==> config.mk <==
export PLATFORM = ihp-sg13g2
export DESIGN_NAME = ethernet_tx_arbiter
export DESIGN_NICKNAME = d
export VERILOG_FILES = /design/src/rtl/ethernet_tx_arbiter.sv
export SDC_FILE = /design/constraint.sdc
export NUM_CORES = 1
export LEC_CHECK = 0
export BUFFER_PORTS_ARGS = -buffer_cell sg13g2_buf_2
export CORE_MARGIN = 22
export CORE_UTILIZATION = 40
export CTS_CLUSTER_SIZE = 8
export DETAILED_ROUTE_END_ITERATION = 10
export GPL_ROUTABILITY_DRIVEN = 1
export PLACE_DENSITY = 0.82
export SKIP_CTS_REPAIR_TIMING = 1
export SYNTH_ARGS = -nofsm -noshare
export SYNTH_HDL_FRONTEND = slang
export SYNTH_SLANG_ARGS = --single-unit
==> constraint.sdc <==
create_clock -name i_clk -period 1.6 [get_ports i_clk]
set_input_delay 0.08 -clock i_clk [delete_from_list [all_inputs] [get_ports i_clk]]
set_output_delay 0.08 -clock i_clk [all_outputs]
set_load 0.01 [all_outputs]
==> src/rtl/ethernet_tx_arbiter.sv <==
// ethernet_tx_arbiter
//   Frame-granular round-robin arbiter that shares one 64-bit AXI-Stream
//   TX port to the MAC between two sources. A grant covers a whole frame,
//   up to and including the tlast beat. A programmable idle gap follows
//   each frame.
//
// Ports
//   i_clk, i_reset          clock, asynchronous active-high reset
//   s0_axis_*               source 0 (protocol reply path) stream in / tready out
//   s1_axis_*               source 1 (user/UDP path) stream in / tready out
//   m_axis_*                stream to the MAC / tready in
//   o_busy                  high while a frame is granted or the gap runs
//   o_frames0, o_frames1    completed-frame counters per source (wrapping)
module ethernet_tx_arbiter #(
  parameter int unsigned IFG_CYCLES = 1,
  parameter int unsigned CNT_W      = 16
) (
  input  logic             i_clk,
  input  logic             i_reset,

  input  logic             s0_axis_tvalid,
  input  logic [63:0]      s0_axis_tdata,
  input  logic             s0_axis_tlast,
  input  logic [7:0]       s0_axis_tkeep,
  output logic             s0_axis_tready,

  input  logic             s1_axis_tvalid,
  input  logic [63:0]      s1_axis_tdata,
  input  logic             s1_axis_tlast,
  input  logic [7:0]       s1_axis_tkeep,
  output logic             s1_axis_tready,

  output logic             m_axis_tvalid,
  output logic [63:0]      m_axis_tdata,
  output logic             m_axis_tlast,
  output logic [7:0]       m_axis_tkeep,
  input  logic             m_axis_tready,

  output logic             o_busy,
  output logic [CNT_W-1:0] o_frames0,
  output logic [CNT_W-1:0] o_frames1
);

  typedef enum logic [1:0] {
    IDLE   = 2'd0,
    GRANT0 = 2'd1,
    GRANT1 = 2'd2,
    GAP    = 2'd3
  } state_t;

  localparam logic [3:0]       IFG_LD  = IFG_CYCLES[3:0];
  localparam logic [CNT_W-1:0] CNT_ONE = {{(CNT_W-1){1'b0}}, 1'b1};

  state_t     state, state_nxt;
  logic       last_src, last_nxt;
  logic [3:0] gap_cnt, gap_nxt;
  logic       inc0, inc1;

  always_ff @(posedge i_clk or posedge i_reset) begin
    if (i_reset) begin
      state     <= IDLE;
      last_src  <= 1'b1;
      gap_cnt   <= '0;
      o_frames0 <= '0;
      o_frames1 <= '0;
    end else begin
      state    <= state_nxt;
      last_src <= last_nxt;
      gap_cnt  <= gap_nxt;
      if (inc0) o_frames0 <= o_frames0 + CNT_ONE;
      if (inc1) o_frames1 <= o_frames1 + CNT_ONE;
    end
  end

  // Outputs are decoded from the registered state only, so an asynchronous
  // reset clears them immediately, even mid-frame.
  always_comb begin
    state_nxt      = state;
    last_nxt       = last_src;
    gap_nxt        = gap_cnt;
    inc0           = 1'b0;
    inc1           = 1'b0;
    m_axis_tvalid  = 1'b0;
    m_axis_tdata   = '0;
    m_axis_tlast   = 1'b0;
    m_axis_tkeep   = '0;
    s0_axis_tready = 1'b0;
    s1_axis_tready = 1'b0;

    case (state)
      IDLE: begin
        // On a tie, serve the source that did not go last.
        if (s0_axis_tvalid && (!s1_axis_tvalid || last_src))
          state_nxt = GRANT0;
        else if (s1_axis_tvalid)
          state_nxt = GRANT1;
      end

      GRANT0: begin
        m_axis_tvalid  = s0_axis_tvalid;
        m_axis_tdata   = s0_axis_tdata;
        m_axis_tlast   = s0_axis_tlast;
        m_axis_tkeep   = s0_axis_tkeep;
        s0_axis_tready = m_axis_tready;
        if (s0_axis_tvalid && m_axis_tready && s0_axis_tlast) begin
          inc0      = 1'b1;
          last_nxt  = 1'b0;
          gap_nxt   = IFG_LD;
          state_nxt = (IFG_CYCLES == 0) ? IDLE : GAP;
        end
      end

      GRANT1: begin
        m_axis_tvalid  = s1_axis_tvalid;
        m_axis_tdata   = s1_axis_tdata;
        m_axis_tlast   = s1_axis_tlast;
        m_axis_tkeep   = s1_axis_tkeep;
        s1_axis_tready = m_axis_tready;
        if (s1_axis_tvalid && m_axis_tready && s1_axis_tlast) begin
          inc1      = 1'b1;
          last_nxt  = 1'b1;
          gap_nxt   = IFG_LD;
          state_nxt = (IFG_CYCLES == 0) ? IDLE : GAP;
        end
      end

      GAP: begin
        gap_nxt = gap_cnt - 4'd1;
        if (gap_cnt <= 4'd1)
          state_nxt = IDLE;
      end

      default: state_nxt = IDLE;
    endcase
  end

  assign o_busy = (state != IDLE);

endmodule
==> results of run 1 <==
-- flip-flops by register name, summed over array words and instances (netlist names) --
register	count
o_frames0	16
gap_cnt	4
last_src	1
state	2
o_frames1	16
-- how the worst max path moves through the flow --
stage	start	to	slack, ns	cells after the start
final	state[0]	m_axis_tdata[7]	0.14	8
after global routing	state[0]	m_axis_tdata[7]	0.005	8
after CTS	state[0]	m_axis_tdata[31]	-0.02	8
after detailed placement	state[0]	m_axis_tdata[31]	0.24	8
after global placement	state[1]	m_axis_tdata[15]	0.30	7
after floorplan	state[0]	o_frames0[11]	0.56	6
-- worst max-delay path, stage by stage (launching register included) --
cell and delay (ns):
dfrbpq_1 0.24, buf_1 0.13, inv_1 0.10, nor2_2 0.13, buf_2 0.15, buf_1 0.15
a22oi_1 0.11, inv_1 0.05, buf_2 0.09
-- cell type report --
type                            count  area share (%)
Clock buffer                        9           1.802
Clock inverter                      1         0.07508
Inverter                           83           6.231
Multi-Input combinational cell    191           28.88
Sequential cell                    39           26.35
Timing Repair Buffer              292           36.66
-- routing by layer --
| layer | up-vias | track usage (%) | share of wire, % |
|---|---|---|---|
| Metal3 | 138 | 18.07 | 49 |
| Metal5 | - | 0 | 0.11 |
| Metal2 | 1570 | 25.40 | 46 |
| Metal1 | 1717 | - | - |
| Metal4 | 6 | 0 | 4.8 |
-- cells in the final DEF, fill, tap and decap left out, drive strengths merged, types with 3 or more instances in the layout --
master	n
a21o	3
a21oi	3
a22oi	74
and2	3
buf	301
dfrbpq	39
inv	84
nand2	14
nand2b	5
nand3	16
nand4	11
nor2	9
nor2b	4
nor3	6
nor4	3
o21ai	4
xnor2	29
xor2	4
-- stage by stage --
step | worst slack, ns | setup TNS (ns)
3_5_place_dp | 0.2351 | 0
5_1_grt | 0.004937 | 0
3_3_place_gp | 0.3038 | 0
6_report | 0.1410 | 0
2_1_floorplan | 0.5582 | 0
4_1_cts | -0.01922 | -0.08353
-- kinds of logic after synthesis --
logic type	Yosys count
multiplexers	1
flip-flops	39
XOR/XNOR	33
buffers and inverters	102
AND/OR/NAND/NOR	73
AO/OA/AOI/OAI	84
-- power by group through the flow --
stage          combinational (W)  sequential, W  clock (W)
2_1_floorplan            0.00117        0.00160          0
3_3_place_gp             0.00229        0.00160          0
3_5_place_dp             0.00234        0.00161          0
4_1_cts                  0.00235        0.00160   0.000430
5_1_grt                  0.00258        0.00161   0.000471
6_report                 0.00238        0.00160   0.000418
==> flow_summary.json, run 1 <==
{
  "finalNetCount": 767,
  "cts_buffers": 9,
  "grt_pass1_wl_um": 26700,
  "wl_um": 18740,
  "grt_pass1_vias": 3200,
  "pin_count": 260,
  "synthXorXnorAreaFrac_pct": 10.34,
  "syn_area_sq_um": 4636,
  "regArea_sq_um": 1911,
  "synth_top_cell_area_share_pct": 41.24,
  "fin_cells": 615,
  "taps": 0,
  "hp-start": "s1_axis_tlast",
  "finalCriticalPeriod_ns": 1.459,
  "metal4_length_um": 905,
  "netlist_top_cells_area": "dfrbpq_1 41%, a22oi_1 17%, inv_1 9.8%, xnor2_1 9.1%, nand3_1 3.1%",
  "worstSetupPathType": "flip-flop to primary output",
  "fp.coreArea_sq_um": 11380,
  "final-setup-viol-count": 0,
  "firstDrtPassIters": 5,
  "fmax_ghz": 0.6854,
  "power_switching_w": 0.001608,
  "initial_core_util_pct": 40.74,
  "syn_avg_cell_area_sq_um": 13.96,
  "antenna_found_initial": 0,
  "combPwrFrac_pct": 54.2,
  "relSlewSlack_pct": 86.97,
  "portBuffers": 259,
  "drv_fanout": 0,
  "fill_cells": 619,
  "routedLengthmetal2_um": 8650,
  "tightest_slew_ns": 0.3266,
  "end_kind": "primary output",
  "wl_per_cell_um": 30.47,
  "place_inst": 605,
  "cts_root_buffer": "buf_4",
  "reg2reg_from": "state[1]",
  "fin_total_pwr_w": 0.004400,
  "finalCoreUtilization_pct": 63.71,
  "cts_tree": "built",
  "gr-usage-all-layers_pct": 10.66,
  "hold_depth": 4,
  "status": "finished clean",
  "pwr-share-clk_pct": 9.5,
  "gp_congestion": 0.7431,
  "dieHeight_um": 151.7,
  "period_share_pct": 91.19,
  "dr_wl_metal3_um": 9159,
  "ys_ff_latch": 39,
  "min_to": "o_frames1[0]",
  "p_int_w": 0.002792,
  "synth_cell_types": 24,
  "crit_arrival_ns": 1.38,
  "vias": 3431,
  "ys.flop_type": "dfrbpq_1",
  "synth-simple-area-share_pct": 14.73,
  "die-area_sq_um": 23000,
  "seq_power_share_pct": 36.3,
  "hold_viol": 0,
  "hold_ws_ns": 0.1473,
  "skew_ns": 0.003154,
  "crit_path_start_kind": "flip-flop",
  "max-clock-path-buffers": 2,
  "place_area_sq_um": 7094,
  "synth_common_cells": "83 x inv_1, 74 x a22oi_1, 39 x dfrbpq_1, 29 x xnor2_1",
  "rsz0062_at_grt": "no",
  "drcViolationCount": 0,
  "die_w_um": 151.7,
  "synth_comb_area_leader": "compound AO/OA/AOI/OAI gates",
  "netlist_instances": 332,
  "area_growth_pct": 56.40,
  "peakVddDrop_mv": 13.28,
  "worstReg2RegEnd": "o_frames0[11]",
  "multiInputGateArea_sq_um": 2094,
  "ant_nets": 0,
  "maxSlewViolCount": 0,
  "via_per_inst": 5.579,
  "r2r_slack_ns": 0.26,
  "core.rowCount": 28,
  "post-synth-top-count-cell": "inv_1",
  "leakage_nw": 305.0,
  "syn_nets": 483,
  "critPathMaxFanout": 7,
  "htreeDepth": 3,
  "reg2reg_depth": 5,
  "swShare_pct": 36.55,
  "yosys.area.top_type": "dfrbpq_1",
  "synth_compound_area_share_pct": 19.52,
  "antenna_cells": 0,
  "p_per_area_nw_per_um2": 606.9,
  "drtIter0Drc": 178,
  "drive_above_1_share_pct": 46.67,
  "clkLatencyLatePin_ns": 0.22,
  "grt_max_degree": 9,
  "hold_path.class": "primary input to flip-flop",
  "yosysWarnings": 1,
  "synthMuxAreaShare_pct": 0.3916,
  "path_clk_slew_ns": 0.04,
  "grt_overflow": 0,
  "yosysSeqAreaShare_pct": 41.24,
  "maxCapViolCount": 0,
  "place_hpwl_um": 16850,
  "cts_sinks": 39,
  "required_ns": 1.52,
  "final_cell_area_sq_um": 7250
}
No activity file was read; power rests on OpenSTA's default activity.
==> run 2: changes to the inputs <==
- ABC_AREA: default -> 1
- PLACE_DENSITY: 0.82 -> 0.8
==> run 2 against run 1 <==
Clock power fell by 1%. Critical path depth is 2 higher. Via count grew 5.4%. Sequential power hardly changed. Combinational power decreased by 11%. Synthesized cell count up 27%. Area after synthesis increased by 6.5%. Core utilization shrank 1.6 points. Highest routed layer is now Metal4. Sequential cell count stayed put.
==> flow_summary.json, run 2 <==
{
  "core.rowCount": 29,
  "period_share_pct": 91.93,
  "finalNetCount": 857,
  "gp_congestion": 0.7205,
  "worstSetupPathType": "flip-flop to flip-flop",
  "syn_area_sq_um": 4937,
  "p_per_area_nw_per_um2": 547.3,
  "seq_power_share_pct": 38.4,
  "ys_ff_latch": 39,
  "max-clock-path-buffers": 2,
  "hold_viol": 0,
  "place_hpwl_um": 17110,
  "portBuffers": 259,
  "required_ns": 1.71,
  "hold_path.class": "primary input to flip-flop",
  "layout_common_cells": "263 x buf_2, 100 x inv_1, 95 x nand2_1",
  "tightest_slew_ns": 0.2490,
  "yosys.area.top_type": "dfrbpq_1",
  "taps": 0,
  "synth_compound_area_share_pct": 18.12,
  "post-place-ws_ns": 0.07692,
  "clkLatencyLatePin_ns": 0.22,
  "initial_core_util_pct": 40.62,
  "crit_arrival_ns": 1.58,
  "antenna_cells": 0,
  "ant_nets": 0,
  "crit_path_start_kind": "flip-flop",
  "synth-simple-area-share_pct": 23.04,
  "synthMuxAreaShare_pct": 0,
  "wl_um": 19030,
  "end_kind": "flip-flop",
  "synthXorXnorAreaFrac_pct": 6.762,
  "grt_pass1_vias": 3433,
  "relSlewSlack_pct": 90.07,
  "grt_max_degree": 9,
  "post-synth-top-count-cell": "inv_1",
  "maxSlewViolCount": 0,
  "place_area_sq_um": 7388,
  "syn_avg_cell_area_sq_um": 11.75,
  "netlist_top_cells_area": "dfrbpq_1 39%, o21ai_1 16%, nand2_1 14%, inv_1 11%, xnor2_1 3.8%",
  "ys.flop_type": "dfrbpq_1",
  "antenna_found_initial": 0,
  "gr-usage-all-layers_pct": 10.26,
  "pwr-share-clk_pct": 10.0,
  "drive_above_1_share_pct": 39.57,
  "fp.coreArea_sq_um": 12150,
  "swShare_pct": 37.67,
  "area_growth_pct": 52.96,
  "maxCapViolCount": 0,
  "syn_nets": 571,
  "synth_comb_area_leader": "simple AND/OR/NAND/NOR gates",
  "yosysSeqAreaShare_pct": 38.70,
  "drcViolationCount": 0,
  "via_per_inst": 5.129,
  "synth_common_cells": "100 x inv_1, 95 x nand2_1, 87 x o21ai_1, 39 x dfrbpq_1, 17 x nor2_1",
  "grt_overflow": 0,
  "netlist_instances": 420,
  "status": "finished clean",
  "reg_top3": "o_frames0 x16, o_frames1 x16, gap_cnt x4",
  "cts_buffers": 9,
  "critPathMaxFanout": 6,
  "power_switching_w": 0.001557,
  "grt_pass1_wl_um": 26880,
  "die_w_um": 155.1,
  "synth_cell_types": 22,
  "dieHeight_um": 155.1,
  "vias": 3616,
  "wl_per_cell_um": 26.99,
  "final-setup-viol-count": 0,
  "firstDrtPassIters": 4,
  "pin_count": 260,
  "finalCriticalPeriod_ns": 1.471,
  "cts_tree": "built",
  "drv_fanout": 0,
  "cts_root_buffer": "buf_4",
  "leakage_nw": 333.5,
  "synth_top_cell_area_share_pct": 38.70,
  "mostFrequentLayoutCell": "buf_2",
  "skew_ns": 0.002837,
  "combPwrFrac_pct": 51.6,
  "p_int_w": 0.002576,
  "yosysWarnings": 1,
  "htreeDepth": 3,
  "path_clk_slew_ns": 0.04,
  "die-area_sq_um": 24050,
  "peakVddDrop_mv": 10.24,
  "setup_ws_ns": 0.1291,
  "cts_sinks": 39,
  "drtIter0Drc": 205,
  "r2r_slack_ns": 0.13,
  "fmax_ghz": 0.6798,
  "final_cell_area_sq_um": 7552
}
run 2: cell count changes after synthesis, moves of 3 or more:
cell	change
nor2_1	+8
buf_8	-3
a21oi_1	+6
a22oi_1	-73
xnor2_1	-16
nor3_1	-4
nor3_2	+3
nand2_1	+81
nor2b_1	+8
o21ai_1	+83
inv_1	+17
nand3_1	-9
xor2_1	+6
nand4_1	-9
run 2: power by group through the flow:
stage,Clock (W),Sequential [W],Combinational [W]
after floorplan,0,0.00160,0.00102
after CTS,0.000423,0.00159,0.00212
after global routing,0.000465,0.00160,0.00233
final,0.000414,0.00159,0.00213
after detailed placement,0,0.00160,0.00211
after global placement,0,0.00159,0.00206
run 2: worst max-delay path, stage by stage, from the launching register on:
cell,delay [ns]
dfrbpq_1,0.23
inv_2,0.05
nor2_2,0.13
nand3_1,0.16
nor3_2,0.14
nand4_1,0.16
buf_2,0.12
nor3_2,0.14
nand3_1,0.13
nand2_1,0.05
nand2_1,0.04
run 2: path summary, 6_finish.rpt:
check                               startpoint             to  cells after the start
min in group asynchronous              i_reset  o_frames0[15]                      2
worst min-delay path            s1_axis_tvalid       state[1]                      5
max in group asynchronous              i_reset   o_frames0[4]                      3
worst max register to register        state[0]  o_frames0[15]                     10
worst max-delay path                  state[0]  o_frames0[15]                     10
worst min register to register    o_frames1[4]   o_frames1[4]                      1
run 2: area by class of cell:
| class | count | area [sq um] |
|---|---|---|
| clock buffers | 9 | 130.6 |
| clock inverters | 1 | 5.443 |
| fillers | 681 | 4603 |
| inverters | 101 | 553.4 |
| multi-input cells | 265 | 2370 |
| flip-flops and latches | 39 | 1911 |
| repair buffers | 290 | 2582 |
run 2: cell families after synthesis:
logic type | after synthesis
flip-flops | 39
AND/OR/NAND/NOR | 144
AO/OA/AOI/OAI | 98
buffers and inverters | 116
XOR/XNOR | 23
run 2: routing by layer:
| layer | part of all wire [%] | global-route usage [%] | wire [um] | up-vias |
|---|---|---|---|---|
| Metal1 | - | - | - | 1876 |
| Metal2 | 47 | 24.34 | 8868 | 1636 |
| Metal3 | 50 | 17.49 | 9596 | 104 |
| Metal4 | 3.0 | 0 | 563 | 0 |
| Metal5 | 0 | 0 | 0 | - |
run 2: stage by stage:
step / power (W) / std cells / utilization, % / hold WS, ns / TNS (ns)
3_5_place_dp: 0.003707 / 693 / 60.79 / 0.2829 / 0
5_1_grt: 0.004391 / 705 / 62.13 / 0.1895 / -0.03178
4_1_cts: 0.004125 / 703 / 61.90 / 0.1853 / -0.04810
2_1_floorplan: 0.002616 / 420 / - / 0.2528 / 0
6_report: 0.004133 / 705 / 62.13 / 0.1858 / 0
3_3_place_gp: 0.003654 / 693 / 60.79 / 0.2809 / 0
==> run 3: changes to the inputs <==
- CORE_MARGIN: 22 -> default
- CTS_BUF_LIST: default -> sg13g2_buf_8
- SETUP_SLACK_MARGIN: default -> 0.4
==> run 3 against run 2 <==
Worst setup slack gained 0.18 ns. Final cell count increased by 4.5%. Wire length shrank 3.5%. Global-route usage up 0.44 points. Combinational power is 18% higher. Critical endpoint is now o_frames1[14]. Highest routed layer is now Metal5.
==> flow_summary.json, run 3 (synthesized netlist as in run 2, its figures left out) <==
{
  "cts_tree": "built",
  "cts_sinks": 39,
  "area_growth_pct": 64.87,
  "gr-usage-all-layers_pct": 10.70,
  "wl_um": 18360,
  "cts_buffers": 9,
  "taps": 0,
  "finalCriticalPeriod_ns": 1.292,
  "maxCapViolCount": 0,
  "worstSetupPathType": "flip-flop to flip-flop",
  "mostFrequentLayoutCell": "buf_2",
  "rsz0062_at_grt": "yes",
  "die_w_um": 146.1,
  "cts_root_buffer": "buf_8",
  "required_ns": 1.65,
  "reg_top3": "o_frames0 x16, o_frames1 x16, gap_cnt x4",
  "leakage_nw": 312.7,
  "vias": 3669,
  "layout_common_cells": "268 x buf_2, 105 x inv_1, 88 x nand2_1",
  "critPathMaxFanout": 5,
  "multiInputGateArea_sq_um": 2424,
  "final-setup-viol-count": 0,
  "max-clock-path-buffers": 2,
  "period_share_pct": 80.75,
  "maxSlewViolCount": 0,
  "final_cell_area_sq_um": 8139,
  "tightest_slew_ns": 0.2370,
  "firstDrtPassIters": 5,
  "status": "finished clean",
  "finalNetCount": 883,
  "grt_pass1_wl_um": 25270,
  "hold_path.class": "primary input to flip-flop",
  "htreeDepth": 3,
  "hold_viol": 0,
  "grt_overflow": 0,
  "place_area_sq_um": 7435,
  "drive_above_1_share_pct": 43.96,
  "via_per_inst": 4.978,
  "grt_pass1_vias": 3371,
  "initial_core_util_pct": 40.79,
  "die-area_sq_um": 21340,
  "crit_path_start_kind": "flip-flop",
  "gp_congestion": 0.7122,
  "wl_per_cell_um": 24.92,
  "dieHeight_um": 146.1,
  "grt_max_degree": 9,
  "ant_nets": 0,
  "fmax_ghz": 0.7740,
  "peakVddDrop_mv": 11.24,
  "fill_cells": 621,
  "place_hpwl_um": 15800,
  "fp.coreArea_sq_um": 12100,
  "path_clk_slew_ns": 0.03,
  "metal4_length_um": 645,
  "drtIter0Drc": 209,
  "portBuffers": 259,
  "dr_wl_metal3_um": 9088,
  "pin_count": 260,
  "skew_ns": 0.002329,
  "relSlewSlack_pct": 90.55,
  "drcViolationCount": 0,
  "p_per_area_nw_per_um2": 590.9,
  "regArea_sq_um": 1923,
  "drv_fanout": 0,
  "end_kind": "flip-flop",
  "clkLatencyLatePin_ns": 0.17,
  "tns_ns": 0,
  "antenna_found_initial": 0,
  "core.rowCount": 29,
  "crit_arrival_ns": 1.34,
  "routedLengthmetal2_um": 8623,
  "antenna_cells": 0
}
[run 3: changes by cell type in the layout (fill, tap and decap cells not counted), moves of 5 or more]
cell,before,now
dfrbpq_2,0,7
buf_8,0,17
nand2_2,0,7
dfrbpq_1,39,32
nand2_1,95,88
inv_1,100,105
buf_2,263,268
[run 3: worst max-delay path, stage by stage, from the launching register on]
cell      delay [ns]
dfrbpq_2        0.20
nand2_2         0.06
nor2b_2         0.07
nand2_2         0.06
nor2b_2         0.07
nand2_2         0.07
nor2b_2         0.06
nand3_1         0.14
nor3_2          0.19
nand3_1         0.15
xnor2_1         0.11
[run 3: where the power goes]
group / switching, W / total [W] / internal (W)
clock: 0.000265 / 0.000691 / 0.000426
combinational: 0.00134 / 0.00251 / 0.00117
sequential: 0.0000791 / 0.00161 / 0.00153
total: 0.00168 / 0.00481 / 0.00312
[run 3: layout make-up]
| class | instances | area share, % |
|---|---|---|
| inverters | 101 | 6.866 |
| repair buffers | 316 | 36.65 |
| clock buffers | 9 | 2.608 |
| flip-flops and latches | 39 | 23.63 |
| multi-input cells | 265 | 29.78 |
| clock inverters | 7 | 0.4681 |
[run 3: metrics by stage]
stage          instances  hold slack (ns)  utilization (%)  setup slack [ns]  total power (W)
3_3_place_gp         696           0.2789            61.44            0.2359         0.003672
6_report             737           0.2246            67.26            0.3080         0.004809
3_5_place_dp         696           0.2779            61.44            0.1339         0.003713
5_1_grt              737           0.2316            67.26            0.2043         0.005071
2_1_floorplan        420           0.2528                -            0.2675         0.002639
4_1_cts              712           0.2138            63.51           0.05707         0.004413
[run 3: final timing paths]
check                           cells after the start       endpoint  slack [ns]           start
min in group asynchronous                           2   o_frames1[0]        0.26         i_reset
worst max-delay path                               10  o_frames1[14]        0.31    o_frames1[0]
worst min register to register                      1  o_frames1[15]        0.28   o_frames1[15]
worst min-delay path                                5       state[1]        0.22  s1_axis_tvalid
worst max register to register                     10  o_frames1[14]        0.31    o_frames1[0]
max in group asynchronous                           4   o_frames0[9]        0.89         i_reset
[run 3: per-layer routing]
layer,global-route usage (%),part of all wire (%)
Metal2,24.35,47
Metal3,18.81,49
Metal4,0.2600,3.5
Metal5,0,0.033
